File: src/rtl/core_pkg.sv
// rtl/core_pkg.sv - shared fetch constants and state encoding
package core_pkg;

    localparam int          XLEN = 32;
    localparam logic [31:0] NOOP = 32'h00000013;

    typedef enum logic [1:0] {
        BOOT = 2'd0,
        RUN  = 2'd1,
        HALT = 2'd2
    } fetch_state_t;

endpackage

File: src/rtl/fetch_fifo.sv
// rtl/fetch_fifo.sv - synchronous prefetch FIFO of {pc, instr} with flush
module fetch_fifo
    import core_pkg::*;
#(
    parameter int DEPTH = 2
) (
    input  logic                    i_CLK,
    input  logic                    i_RST,
    input  logic                    i_FLUSH,
    input  logic                    i_PUSH,
    input  logic [XLEN-1:0]         i_PUSH_PC,
    input  logic [XLEN-1:0]         i_PUSH_INSTR,
    input  logic                    i_POP,
    output logic [XLEN-1:0]         o_HEAD_PC,
    output logic [XLEN-1:0]         o_HEAD_INSTR,
    output logic [$clog2(DEPTH):0]  o_COUNT,
    output logic                    o_EMPTY,
    output logic                    o_FULL
);

    localparam int AW = $clog2(DEPTH);

    logic [XLEN-1:0] pc_mem    [DEPTH];
    logic [XLEN-1:0] instr_mem [DEPTH];
    logic [AW-1:0]   wr_ptr;
    logic [AW-1:0]   rd_ptr;
    logic [AW:0]     count;
    logic            do_push;
    logic            do_pop;

    assign o_EMPTY      = (count == '0);
    assign o_FULL       = (count == (AW+1)'(DEPTH));
    assign o_COUNT      = count;
    assign o_HEAD_PC    = pc_mem[rd_ptr];
    assign o_HEAD_INSTR = instr_mem[rd_ptr];
    assign do_push      = i_PUSH && !i_FLUSH;
    assign do_pop       = i_POP && !o_EMPTY && !i_FLUSH;

    always_ff @(posedge i_CLK) begin
        if (i_RST || i_FLUSH) begin
            wr_ptr <= '0;
            rd_ptr <= '0;
            count  <= '0;
        end else begin
            if (do_push) wr_ptr <= wr_ptr + AW'(1);
            if (do_pop)  rd_ptr <= rd_ptr + AW'(1);
            count <= count + (AW+1)'(do_push) - (AW+1)'(do_pop);
        end
    end

    // Storage needs no reset; the count alone defines which entries are live.
    always_ff @(posedge i_CLK) begin
        if (do_push && !i_RST) begin
            pc_mem[wr_ptr]    <= i_PUSH_PC;
            instr_mem[wr_ptr] <= i_PUSH_INSTR;
        end
    end

endmodule

File: src/rtl/fetch_sequencer.sv
// rtl/fetch_sequencer.sv - credit-based instruction fetch with prefetch FIFO and flush
module fetch_sequencer
    import core_pkg::*;
#(
    parameter logic [31:0] RESET_PC = 32'h00000000,
    parameter int          DEPTH    = 2
) (
    input  logic        i_CLK,
    input  logic        i_RST,
    input  logic        i_EN,
    input  logic        i_REDIRECT,
    input  logic [31:0] i_REDIRECT_PC,
    output logic        o_IMEM_REQ,
    output logic [31:0] o_IMEM_ADDR,
    input  logic        i_IMEM_GNT,
    input  logic        i_IMEM_RVALID,
    input  logic [31:0] i_IMEM_RDATA,
    input  logic        i_INSTRUCTION_FETCH_NEXT,
    output logic [31:0] o_INSTRUCTION,
    output logic [31:0] o_INSTRUCTION_PC,
    output logic        o_INSTRUCTION_VALID
);

    localparam int AW = $clog2(DEPTH);
    localparam int CW = AW + 1;

    fetch_state_t    state_q, state_d;
    logic [XLEN-1:0] pc_q;
    logic [CW-1:0]   outstanding_q;
    logic [CW-1:0]   drop_q;
    logic [XLEN-1:0] tag_mem [DEPTH];
    logic [AW-1:0]   tag_wr_q;
    logic [AW-1:0]   tag_rd_q;

    logic [CW-1:0]   fifo_count;
    logic            fifo_empty;
    logic            fifo_full;
    logic [XLEN-1:0] head_pc;
    logic [XLEN-1:0] head_instr;

    logic [CW:0]     credit_used;
    logic            in_run;
    logic            run_redirect;
    logic            grant;
    logic            drop_hit;
    logic            push;
    logic            pop;
    logic            retire;

    always_comb begin
        state_d = state_q;
        case (state_q)
            BOOT:    state_d = i_EN ? RUN : HALT;
            RUN:     if (!i_EN) state_d = HALT;
            HALT:    if (i_EN)  state_d = RUN;
            default: state_d = BOOT;
        endcase
    end

    always_comb begin
        in_run       = (state_q == RUN);
        run_redirect = i_REDIRECT && in_run;
        credit_used  = {1'b0, outstanding_q} + {1'b0, fifo_count};
        o_IMEM_REQ   = in_run && i_EN && !i_REDIRECT && (credit_used < (CW+1)'(DEPTH));
        o_IMEM_ADDR  = pc_q;
        grant        = o_IMEM_REQ && i_IMEM_GNT;
        drop_hit     = i_IMEM_RVALID && (drop_q != '0);
        push         = i_IMEM_RVALID && !drop_hit && !run_redirect;
        pop          = i_INSTRUCTION_FETCH_NEXT && !fifo_empty && !run_redirect;
        // A response arriving with a redirect still retires one in-flight slot.
        retire       = i_IMEM_RVALID && ((drop_q != '0) || (outstanding_q != '0));
    end

    always_ff @(posedge i_CLK) begin
        if (i_RST) begin
            state_q       <= BOOT;
            pc_q          <= RESET_PC;
            outstanding_q <= '0;
            drop_q        <= '0;
            tag_wr_q      <= '0;
            tag_rd_q      <= '0;
        end else begin
            state_q <= state_d;
            if (i_REDIRECT)
                pc_q <= i_REDIRECT_PC & ~32'd3;
            else if (grant)
                pc_q <= pc_q + 32'd4;

            if (run_redirect) begin
                outstanding_q <= '0;
                drop_q        <= drop_q + outstanding_q - CW'(retire);
                tag_wr_q      <= '0;
                tag_rd_q      <= '0;
            end else begin
                outstanding_q <= outstanding_q + CW'(grant) - CW'(push);
                if (drop_hit) drop_q   <= drop_q - CW'(1);
                if (grant)    tag_wr_q <= tag_wr_q + AW'(1);
                if (push)     tag_rd_q <= tag_rd_q + AW'(1);
            end
        end
    end

    // PC tags follow grants in order so each response is paired with its address.
    always_ff @(posedge i_CLK) begin
        if (grant && !i_RST)
            tag_mem[tag_wr_q] <= pc_q;
    end

    always_ff @(posedge i_CLK) begin
        if (!i_RST)
            assert (!(push && fifo_full));
    end

    fetch_fifo #(
        .DEPTH (DEPTH)
    ) u_fifo (
        .i_CLK        (i_CLK),
        .i_RST        (i_RST),
        .i_FLUSH      (run_redirect),
        .i_PUSH       (push),
        .i_PUSH_PC    (tag_mem[tag_rd_q]),
        .i_PUSH_INSTR (i_IMEM_RDATA),
        .i_POP        (pop),
        .o_HEAD_PC    (head_pc),
        .o_HEAD_INSTR (head_instr),
        .o_COUNT      (fifo_count),
        .o_EMPTY      (fifo_empty),
        .o_FULL       (fifo_full)
    );

    assign o_INSTRUCTION_VALID = !fifo_empty;
    assign o_INSTRUCTION       = fifo_empty ? NOOP : head_instr;
    assign o_INSTRUCTION_PC    = fifo_empty ? 32'd0 : head_pc;

endmodule
File: config.mk
export PLATFORM = ihp-sg13g2
export DESIGN_NAME = fetch_sequencer
export DESIGN_NICKNAME = d
export VERILOG_FILES = /design/src/rtl/core_pkg.sv /design/src/rtl/fetch_fifo.sv /design/src/rtl/fetch_sequencer.sv
export SDC_FILE = /design/constraint.sdc
export NUM_CORES = 1
export LEC_CHECK = 0
export BUFFER_PORTS_ARGS = -buffer_cell sg13g2_buf_2
export CAP_MARGIN = 20
export CORE_ASPECT_RATIO = 1.4
export CORE_MARGIN = 17
export CORE_UTILIZATION = 50
export CTS_CLUSTER_DIAMETER = 50
export CTS_CLUSTER_SIZE = 4
export DETAILED_ROUTE_END_ITERATION = 8
export PLACE_DENSITY = 0.83
export SYNTH_ARGS = -nofsm -noshare
export SYNTH_HDL_FRONTEND = slang
export SYNTH_SLANG_ARGS = --single-unit
File: constraint.sdc
create_clock -name i_CLK -period 1.3 [get_ports i_CLK]
set_input_delay 0 -clock i_CLK [delete_from_list [all_inputs] [get_ports i_CLK]]
set_output_delay 0 -clock i_CLK [all_outputs]
set_load 0.02 [all_outputs]
==> flow_summary_export.csv, run 1 <==
group,metric,value,unit
status,status,"complete, but fails checks",
status,violations,"fanout limit, setup timing",
logic_synthesis,synth_comb_area_leader,"simple AND/OR/NAND/NOR gates",
min_path,hold_path.class,"in -> reg",
timing,fin_skew,0.004919,ns
route,viasPerCell,5.736,
final_layout,insertedDiodeCount,0,
timing,grt_setup_unrepaired,"yes",
cts,numCtsBuffers,76,
floorplan,placeableCoreArea,0.03982,sq mm
cts,clock-root-buffer,"buf_8",
global_route,grt_usage,0.1063,
timing,setup_violations,61,
floorplan,fp.dieH,272.9,um
global_route,grt_overflow_total,0,
final_layout,final_cell_mix,"228 x tiehi, 223 x dfrbpq_1, 182 x buf_2",
setup_path,critical_path_class,"reg -> reg",
global_route,grt_max_degree,17,
logic_synthesis,synth_cell_type_count,35,
logic_synthesis,synth_area_per_cell,18.91,sq um
placed_design,dp_slack,-0.07064,ns
floorplan,fp-row-count,62,
logic_synthesis,synth-xor-area-share,0.02279,
timing,relSlewSlack,0.9063,
setup_path,cp_max_fo,8,
route,wl_per_cell,27.60,um
final_layout,nNetsFinal,1772,
timing,fin_crit_sh,1.057,
final_layout,fin_area,0.02965,sq mm
global_route,grt_pass1_vias,9585,
route,ant_nets,0,
route,drc_errors,0,
logic_synthesis,synth_cells,1078,
cts,tritoncts,"done",
cts,clock_sinks,228,
cts,htreeDepth,4,
logic_synthesis,yosysWarnings,1,
final_layout,fillCellCount,1425,
route,first_iter_violations,667,
timing,tightest_slew,0.2349,ns
placed_design,port_buffers,162,
setup_path,cp-start-kind,"flip-flop",
logic_synthesis,synth-simple-area-share,0.1492,
logic_synthesis,yosysSeqAreaShare,0.5480,
power_and_ir_drop,powerDensity,870.9,mW/mm^2
timing,drv_fanout,1,
final_layout,synthToLayoutAreaGrowth,45.46,%
final_layout,mostFrequentLayoutCell,"tiehi",
logic_synthesis,synthMuxAreaShare,0.1104,
floorplan,nWellTaps,0,
power_and_ir_drop,ir_worst_vdd,0.01111,V
logic_synthesis,synth-compound-area-share,0.1036,
cts,clockBufferDepth,3,
timing,drv_slew,0,
timing,period_minus_slack,1.374,ns
cts,worstSkewPairLatency,0.39,ns
final_layout,drive_gt1_frac,0.2172,
floorplan,initial_core_util,0.5118,
placed_design,dpl_cell_area,0.02379,sq mm
timing,max_freq,727.9,MHz
timing,hold_viol_final,0,
floorplan,io_pins,169,
setup_path,critPathArrivalTime,1.64,ns
global_route,grt_pass1_wl,68720,um
floorplan,die_w,204.6,um
setup_path,cp_data_required_time,1.56,ns
setup_path,critPathCaptureType,"flip-flop",
route,drt_pass1_iterations,5,
final_layout,finalCoreUtilization,0.7444,
timing,worst_slack,-0.07384,ns
logic_synthesis,netlist_area,0.02038,sq mm
route,num_vias,9825,
logic_synthesis,synth_ff_type,"dfrbpq_1",
job,cap_violations,0,
global_route,antenna_found_initial,0,
cts,clkTransAtPathRegs,0.02,ns
floorplan,die-area,0.05584,sq mm
setup_path,reg2reg_slack,-0.07,ns
route,wl,47290,um
placed_design,hpwl,28990,um
power_and_ir_drop,leakagePower,956.8,nW
placed_design,gp_congestion,0.5400,
logic_synthesis,ys_seq_elements,228,
-- metrics by stage --
step	setup TNS [ns]	hold slack, ns	power [mW]	std cells
CTS	-0.1447	0.01774	25.58	1690
global placement	-0.05208	0.1381	13.18	1522
floorplan	0	0.05278	12.59	1308
detailed placement	-0.9115	0.1363	13.29	1523
global route	-7.710	0.04510	26.49	1713
finish	-2.713	0.06462	25.82	1713
-- path summary, 6_finish.rpt --
check | from | end | depth (start not counted)
worst min-delay path | i_REDIRECT | o_IMEM_ADDR[4] | 4
worst max register to register | u_fifo.o_COUNT[1] | tag_mem[1][6] | 9
worst max-delay path | u_fifo.o_COUNT[1] | tag_mem[1][6] | 9
worst min register to register | u_fifo.pc_mem[1][21] | u_fifo.pc_mem[1][21] | 2
-- Yosys cell counts (8+ instances only) --
| library cell | n | area, sq um |
|---|---|---|
| nand2_1 | 112 | 812.9 |
| nor4_1 | 11 | 119.8 |
| o21ai_1 | 64 | 580.6 |
| buf_4 | 19 | 275.8 |
| nand2b_1 | 64 | 580.6 |
| nor2_1 | 45 | 326.6 |
| mux2_1 | 124 | 2250 |
| inv_1 | 18 | 97.98 |
| buf_1 | 49 | 355.6 |
| nor3_1 | 8 | 72.58 |
| xnor2_1 | 31 | 450.0 |
| buf_8 | 17 | 401.0 |
| nand3_1 | 14 | 127.0 |
| nor2b_1 | 33 | 299.4 |
| a21oi_1 | 160 | 1452 |
| nor4_2 | 10 | 217.7 |
| and4_1 | 8 | 116.1 |
| buf_2 | 22 | 199.6 |
| nand4_1 | 10 | 108.9 |
| dfrbpq_1 | 228 | 11170 |
-- state kept, by name (all words and copies together), names as in the netlist, named ones only --
signal,flops
u_fifo.o_COUNT,2
drop_q,2
tag_mem,60
tag_wr_q,1
outstanding_q,2
u_fifo.rd_ptr,1
u_fifo.instr_mem,64
state_q,2
u_fifo.wr_ptr,1
tag_rd_q,1
u_fifo.pc_mem,60
o_IMEM_ADDR,30
-- worst max-delay path, cell delays in order, from the launching register on --
cell      delay (ns)
dfrbpq_1        0.21
nor2b_2         0.07
nand4_1         0.19
buf_2           0.13
buf_2           0.08
nor2_2          0.06
and3_2          0.17
buf_8           0.11
buf_1           0.08
mux2_1          0.16
-- cells by family after synthesis --
kind of cell | Yosys count
AO/OA/AOI/OAI | 230
XOR/XNOR | 32
buffers and inverters | 125
flip-flops | 228
multiplexers | 124
other | 2
AND/OR/NAND/NOR | 337
-- metal layers --
| metal | global-route usage | up-vias | wire (um) |
|---|---|---|---|
| Metal2 | 0.2893 | 4560 | 26710 |
| Metal4 | 0.005522 | 0 | 2369 |
| Metal1 | - | 4889 | - |
| Metal3 | 0.1475 | 376 | 18210 |
| Metal5 | 0 | - | 0 |
-- power breakdown --
part           switching, mW  internal [mW]  total (mW)
clock network           3.12           9.00        12.1
logic                   1.23           1.18        2.41
registers              0.413           10.9        11.3
-- cell type report --
| cell class | count | area, sq um | share of cell area |
|---|---|---|---|
| flip-flops and latches | 228 | 11180 | 0.3771 |
| multi-input cells | 723 | 8016 | 0.2704 |
| repair buffers | 422 | 4957 | 0.1672 |
| clock buffers | 84 | 3674 | 0.1239 |
| tie cells | 232 | 1684 | 0.05680 |
| inverters | 18 | 99.79 | 0.003366 |
| clock inverters | 6 | 36.29 | 0.001224 |
-- repair_timing --
action,CTS,global route
hold buffers,70,0
resized for setup,29,85
pin swaps,4,15
endpoints found under the setup margin,108,179
endpoints found under the hold margin,101,0
setup buffers,8,24
(Power assumes the default switching activity.)
==> inputs of run 2 (changes only) <==
Settings changed: ABC_CLOCK_PERIOD_IN_PS from default to 1300, REMOVE_ABC_BUFFERS from default to 1.
==> flow_summary_export.csv, run 2 (synthesized netlist as in run 1, its figures left out) <==
group,metric,value,unit
setup_path,crit_slowest_cell,"nor4_1",
timing,fin_crit_sh,1.044,
cts,htreeDepth,4,
route,drt_pass1_iterations,5,
timing,fin_skew,0.01177,ns
final_layout,stdcell_count,1722,
status,violations,"fanout limit, setup timing",
setup_path,worstPathCellList,"and3_2 -> buf_1 -> nand2_2 -> nor4_1 -> xnor2_1 -> a21oi_1",
global_route,grt_pass1_vias,9949,
global_route,antenna_found_initial,0,
power_and_ir_drop,powerDensity,861.5,mW/mm^2
timing,tightest_slew,0.2526,ns
timing,drv_slew,0,
route,wl,52050,um
floorplan,die-area,0.05584,sq mm
timing,drv_fanout,1,
floorplan,io_pins,169,
min_path,hold_path.class,"in -> reg",
timing,whs,0.1344,ns
setup_path,cp_top_family,"simple AND/OR/NAND/NOR gates",
cts,clock-root-buffer,"buf_8",
setup_path,cp-start-kind,"flip-flop",
power_and_ir_drop,intPower,21.09,mW
global_route,grt_overflow_total,0,
timing,period_minus_slack,1.357,ns
route,num_vias,10372,
power_and_ir_drop,power_frac_clock,0.466,
power_and_ir_drop,ir_worst_vdd,0.01086,V
final_layout,finalCoreUtilization,0.7556,
job,cap_violations,0,
global_route,grt_max_degree,17,
placed_design,gp_congestion,0.5104,
floorplan,initial_core_util,0.5118,
floorplan,die_w,204.6,um
global_route,grt_pass1_wl,73340,um
power_and_ir_drop,seqPwrFrac,0.435,
cts,clkTransAtPathRegs,0.02,ns
setup_path,critPathArrivalTime,1.61,ns
final_layout,final_cell_mix,"228 x tiehi, 227 x dfrbpq_1, 191 x buf_2",
final_layout,top_register,"u_fifo.instr_mem",
route,route.metal4.wl,4695,um
cts,numCtsBuffers,75,
power_and_ir_drop,netSwitchingPower,4.832,mW
cts,clock_sinks,228,
route,wl_metal2,27920,um
placed_design,hpwl,31010,um
cts,clockBufferDepth,3,
route,ant_nets,0,
route,drc_errors,0,
timing,grt_setup_unrepaired,"yes",
setup_path,slowest_delay,0.27,ns
status,status,"complete, but fails checks",
timing,setup_violations,3,
final_layout,insertedDiodeCount,0,
timing,hold_viol_final,0,
floorplan,placeableCoreArea,0.03982,sq mm
power_and_ir_drop,p_total,25.92,mW
power_and_ir_drop,switching_share,0.1864,
setup_path,critical_path_class,"reg -> reg",
setup_path,cp_max_fo,8,
setup_path,crit_buf_inv,1,
final_layout,mostFrequentLayoutCell,"tiehi",
setup_path,critPathCaptureType,"flip-flop",
placed_design,dp_slack,-0.1260,ns
route,wl_per_cell,30.22,um
final_layout,nNetsFinal,1787,
placed_design,port_buffers,162,
final_layout,largestRegisters,"u_fifo.instr_mem: 64 flops, tag_mem: 60 flops, u_fifo.pc_mem: 60 flops",
final_layout,synthToLayoutAreaGrowth,47.63,%
timing,worst_slack,-0.05729,ns
route,routed-wl-metal3,19410,um
timing,relSlewSlack,0.8992,
setup_path,cp_data_required_time,1.55,ns
power_and_ir_drop,combPwrFrac,0.098,
route,first_iter_violations,735,
cts,worstSkewPairLatency,0.39,ns
cts,tritoncts,"done",
power_and_ir_drop,leakagePower,952.1,nW
route,topRoutingLayerUsed,"Metal5",
floorplan,fp-row-count,62,
final_layout,largest_reg_flops,64,
floorplan,nWellTaps,0,
floorplan,fp.dieH,272.9,um
final_layout,fillCellCount,1358,
route,viasPerCell,6.023,
global_route,grt_usage,0.1146,
final_layout,drive_gt1_frac,0.2340,
placed_design,dp.cells,1535,
timing,max_freq,736.8,MHz
run 2: cell types whose count changed in the layout (fill, tap and decap cells not counted), moves of 4 or more:
cell,before,now
dfrbpq_2,5,1
buf_1,116,108
buf_8,34,39
nor3_2,2,6
a21oi_1,144,139
a21oi_2,16,21
buf_16,87,91
dfrbpq_1,223,227
nor3_1,8,4
buf_2,182,191
run 2: repair_timing:
item                       CTS  global route
setup endpoints to repair  123           191
hold buffers                71             0
hold endpoints to repair   100             0
setup buffers                9            25
pin swaps                    4            39
gates resized for setup     25           115
run 2: layer usage:
metal	vias up	GRT usage
Metal1	4925	-
Metal5	-	0
Metal4	6	0.009604
Metal2	4842	0.3156
Metal3	599	0.1534
run 2: cell type report:
type,count,area [sq um],share of cell area
clock buffers,81,3652,0.1214
inverters,18,97.98,0.003256
flip-flops and latches,228,11170,0.3713
clock inverters,2,14.52,0.0004824
multi-input cells,723,8121,0.2699
tie cells,232,1684,0.05596
repair buffers,438,5347,0.1777
run 2: worst paths after layout:
| check | startpoint | endpoint | slack [ns] | depth (start not counted) |
|---|---|---|---|---|
| max reg2reg | o_IMEM_ADDR[5] | o_IMEM_ADDR[12] | -0.06 | 6 |
| min reg2reg | u_fifo.pc_mem[1][22] | u_fifo.pc_mem[1][22] | 0.28 | 2 |
| max | o_IMEM_ADDR[5] | o_IMEM_ADDR[12] | -0.06 | 6 |
| min | i_EN | state_q[1] | 0.13 | 3 |
run 2: through the flow:
step / instance area [sq um] / TNS (ns)
floorplan: 20820 / -334.01
global placement: 23970 / -0.1012
detailed placement: 23980 / -0.6212
CTS: 29020 / -0.007586
global route: 30090 / -4.515
finish: 30090 / -0.07431
run 2: power groups by stage:
stage | logic [mW] | registers (mW) | clock network, mW
global route | 2.76 | 11.4 | 12.5
global placement | 1.99 | 11.3 | 0
finish | 2.55 | 11.3 | 12.1
floorplan | 1.26 | 11.3 | 0
detailed placement | 2.06 | 11.3 | 0
CTS | 2.28 | 11.2 | 12.1
run 2: worst min-delay path: stages:
cell,delay [ns]
dlygate4sd3_1,0.35
buf_2,0.09
nor2b_1,0.04
==> inputs of run 3 (changes only) <==
Settings changed: BUFFER_PORTS_ARGS -buffer_cell sg13g2_buf_2 to -buffer_cell sg13g2_buf_4, CTS_CLUSTER_DIAMETER 50 to 30, SETUP_SLACK_MARGIN from default to 0.1.
==> flow_summary_export.csv, run 3 (synthesized netlist as in run 1, its figures left out) <==
group,metric,value,unit
cts,clock-root-buffer,"buf_8",
final_layout,synthToLayoutAreaGrowth,68.99,%
final_layout,mostFrequentLayoutCell,"tiehi",
route,viasPerCell,6.410,
cts,numCtsBuffers,82,
placed_design,hpwl,31440,um
final_layout,insertedDiodeCount,0,
floorplan,fp.dieH,272.9,um
final_layout,top_register,"u_fifo.instr_mem",
floorplan,fp-row-count,62,
route,wl,66970,um
floorplan,nWellTaps,0,
power_and_ir_drop,powerDensity,853.7,mW/mm^2
floorplan,initial_core_util,0.5118,
final_layout,stdcell_count,1802,
timing,hold_viol_final,0,
cts,tritoncts,"done",
cts,htreeDepth,4,
timing,relSlewSlack,0.8964,
timing,period_minus_slack,1.456,ns
setup_path,critPathCaptureType,"flip-flop",
setup_path,critical_path_class,"reg -> reg",
route,first_iter_violations,1104,
final_layout,fin_area,0.03444,sq mm
cts,clockBufferDepth,3,
status,status,"complete, but fails checks",
route,wl_per_cell,37.17,um
cts,clock_sinks,228,
timing,grt_setup_unrepaired,"yes",
min_path,hold_path.class,"in -> reg",
floorplan,die_w,204.6,um
global_route,grt_max_degree,17,
final_layout,final_cell_mix,"228 x tiehi, 223 x dfrbpq_1, 134 x buf_16",
route,ant_nets,0,
placed_design,port_buffers,162,
setup_path,critPathArrivalTime,1.68,ns
global_route,antenna_found_initial,1,
placed_design,dp.cells,1536,
route,drc_errors,0,
timing,max_freq,686.7,MHz
global_route,grt_overflow_total,0,
route,drt_pass1_iterations,5,
placed_design,gp_congestion,0.5063,
power_and_ir_drop,leakagePower,828.1,nW
setup_path,cp_data_required_time,1.53,ns
global_route,grt_usage,0.1286,
floorplan,placeableCoreArea,0.03982,sq mm
setup_path,cp-start-kind,"flip-flop",
floorplan,io_pins,169,
placed_design,dpl_cell_area,0.02476,sq mm
floorplan,die-area,0.05584,sq mm
timing,drv_slew,0,
global_route,grt_pass1_wl,80970,um
setup_path,cp_max_fo,6,
power_and_ir_drop,ir_worst_vdd,0.01386,V
timing,tightest_slew,0.2598,ns
cts,clkTransAtPathRegs,0.02,ns
timing,drv_fanout,1,
status,violations,"fanout limit, setup timing",
final_layout,nNetsFinal,1836,
global_route,grt_pass1_vias,10656,
route,num_vias,11550,
final_layout,drive_gt1_frac,0.2974,
final_layout,largest_reg_flops,64,
job,cap_violations,0,
timing,worst_slack,-0.1562,ns
timing,fin_skew,0.01485,ns
timing,setup_violations,90,
final_layout,fillCellCount,947,
final_layout,largestRegisters,"u_fifo.instr_mem: 64 flops, tag_mem: 60 flops, u_fifo.pc_mem: 60 flops",
cts,worstSkewPairLatency,0.40,ns
timing,fin_crit_sh,1.120,
-- run 3: cell count changes in the layout (fill, tap and decap cells not counted), sizes merged --
| cell | delta |
|---|---|
| buf | +58 |
| inv | +22 |
-- run 3: final timing paths --
kind / slack (ns) / endpoint / startpoint / depth (start not counted)
worst max-delay path: -0.16 / o_IMEM_ADDR[10] / outstanding_q[1] / 8
worst min-delay path: 0.1 / o_IMEM_ADDR[8] / i_REDIRECT / 4
worst max register to register: -0.16 / o_IMEM_ADDR[10] / outstanding_q[1] / 8
worst min register to register: 0.29 / u_fifo.pc_mem[1][20] / u_fifo.pc_mem[1][20] / 2
-- run 3: power breakdown --
group          switching [mW]  internal [mW]
clock network            3.78           10.8
logic                    1.62           1.86
registers               0.477           10.9
-- run 3: per-layer routing --
layer | wire length (um) | GRT usage
Metal2 | 33860 | 0.3433
Metal5 | 143 | 0
Metal4 | 8843 | 0.02409
Metal3 | 24130 | 0.1702
-- run 3: cell type report --
cell class              count  area, sq um  share of cell area
clock buffers              97         4378              0.1271
inverters                  18        110.7            0.003213
clock inverters            24        145.2            0.004214
flip-flops and latches    228        11180              0.3246
tie cells                 232         1684             0.04889
repair buffers            480         8488              0.2464
multi-input cells         723         8459              0.2456
-- run 3: metrics by stage --
step / TNS [ns] / hold slack, ns / total power, mW / setup WS (ns) / util
final: -6.144 / 0.09678 / 29.40 / -0.1562 / 0.8649
after global routing: -14.71 / 0.06305 / 29.99 / -0.2018 / 0.8649
after CTS: 0 / 0.02233 / 28.31 / 0.03083 / 0.8070
after detailed placement: -1.608 / 0.1377 / 13.49 / -0.08444 / 0.6217
after global placement: -0.3076 / 0.1330 / 13.38 / -0.03628 / 0.6217
after floorplan: -334.01 / 0.05272 / 12.54 / -1.911 / -
-- run 3: critical path, cell delays in order, from the launching register on --
cell      delay, ns
dfrbpq_1       0.19
nor2b_2        0.11
nand4_1        0.16
buf_2          0.14
buf_8          0.09
buf_16         0.08
nor3_2         0.18
a21oi_2        0.12
a221oi_1       0.22
-- run 3: repair_timing --
item	in CTS	in global routing
setup endpoints to repair	261	276
setup buffers	23	51
resized for setup	213	203
hold buffers	71	0
pin swaps	43	74
hold endpoints to repair	102	0
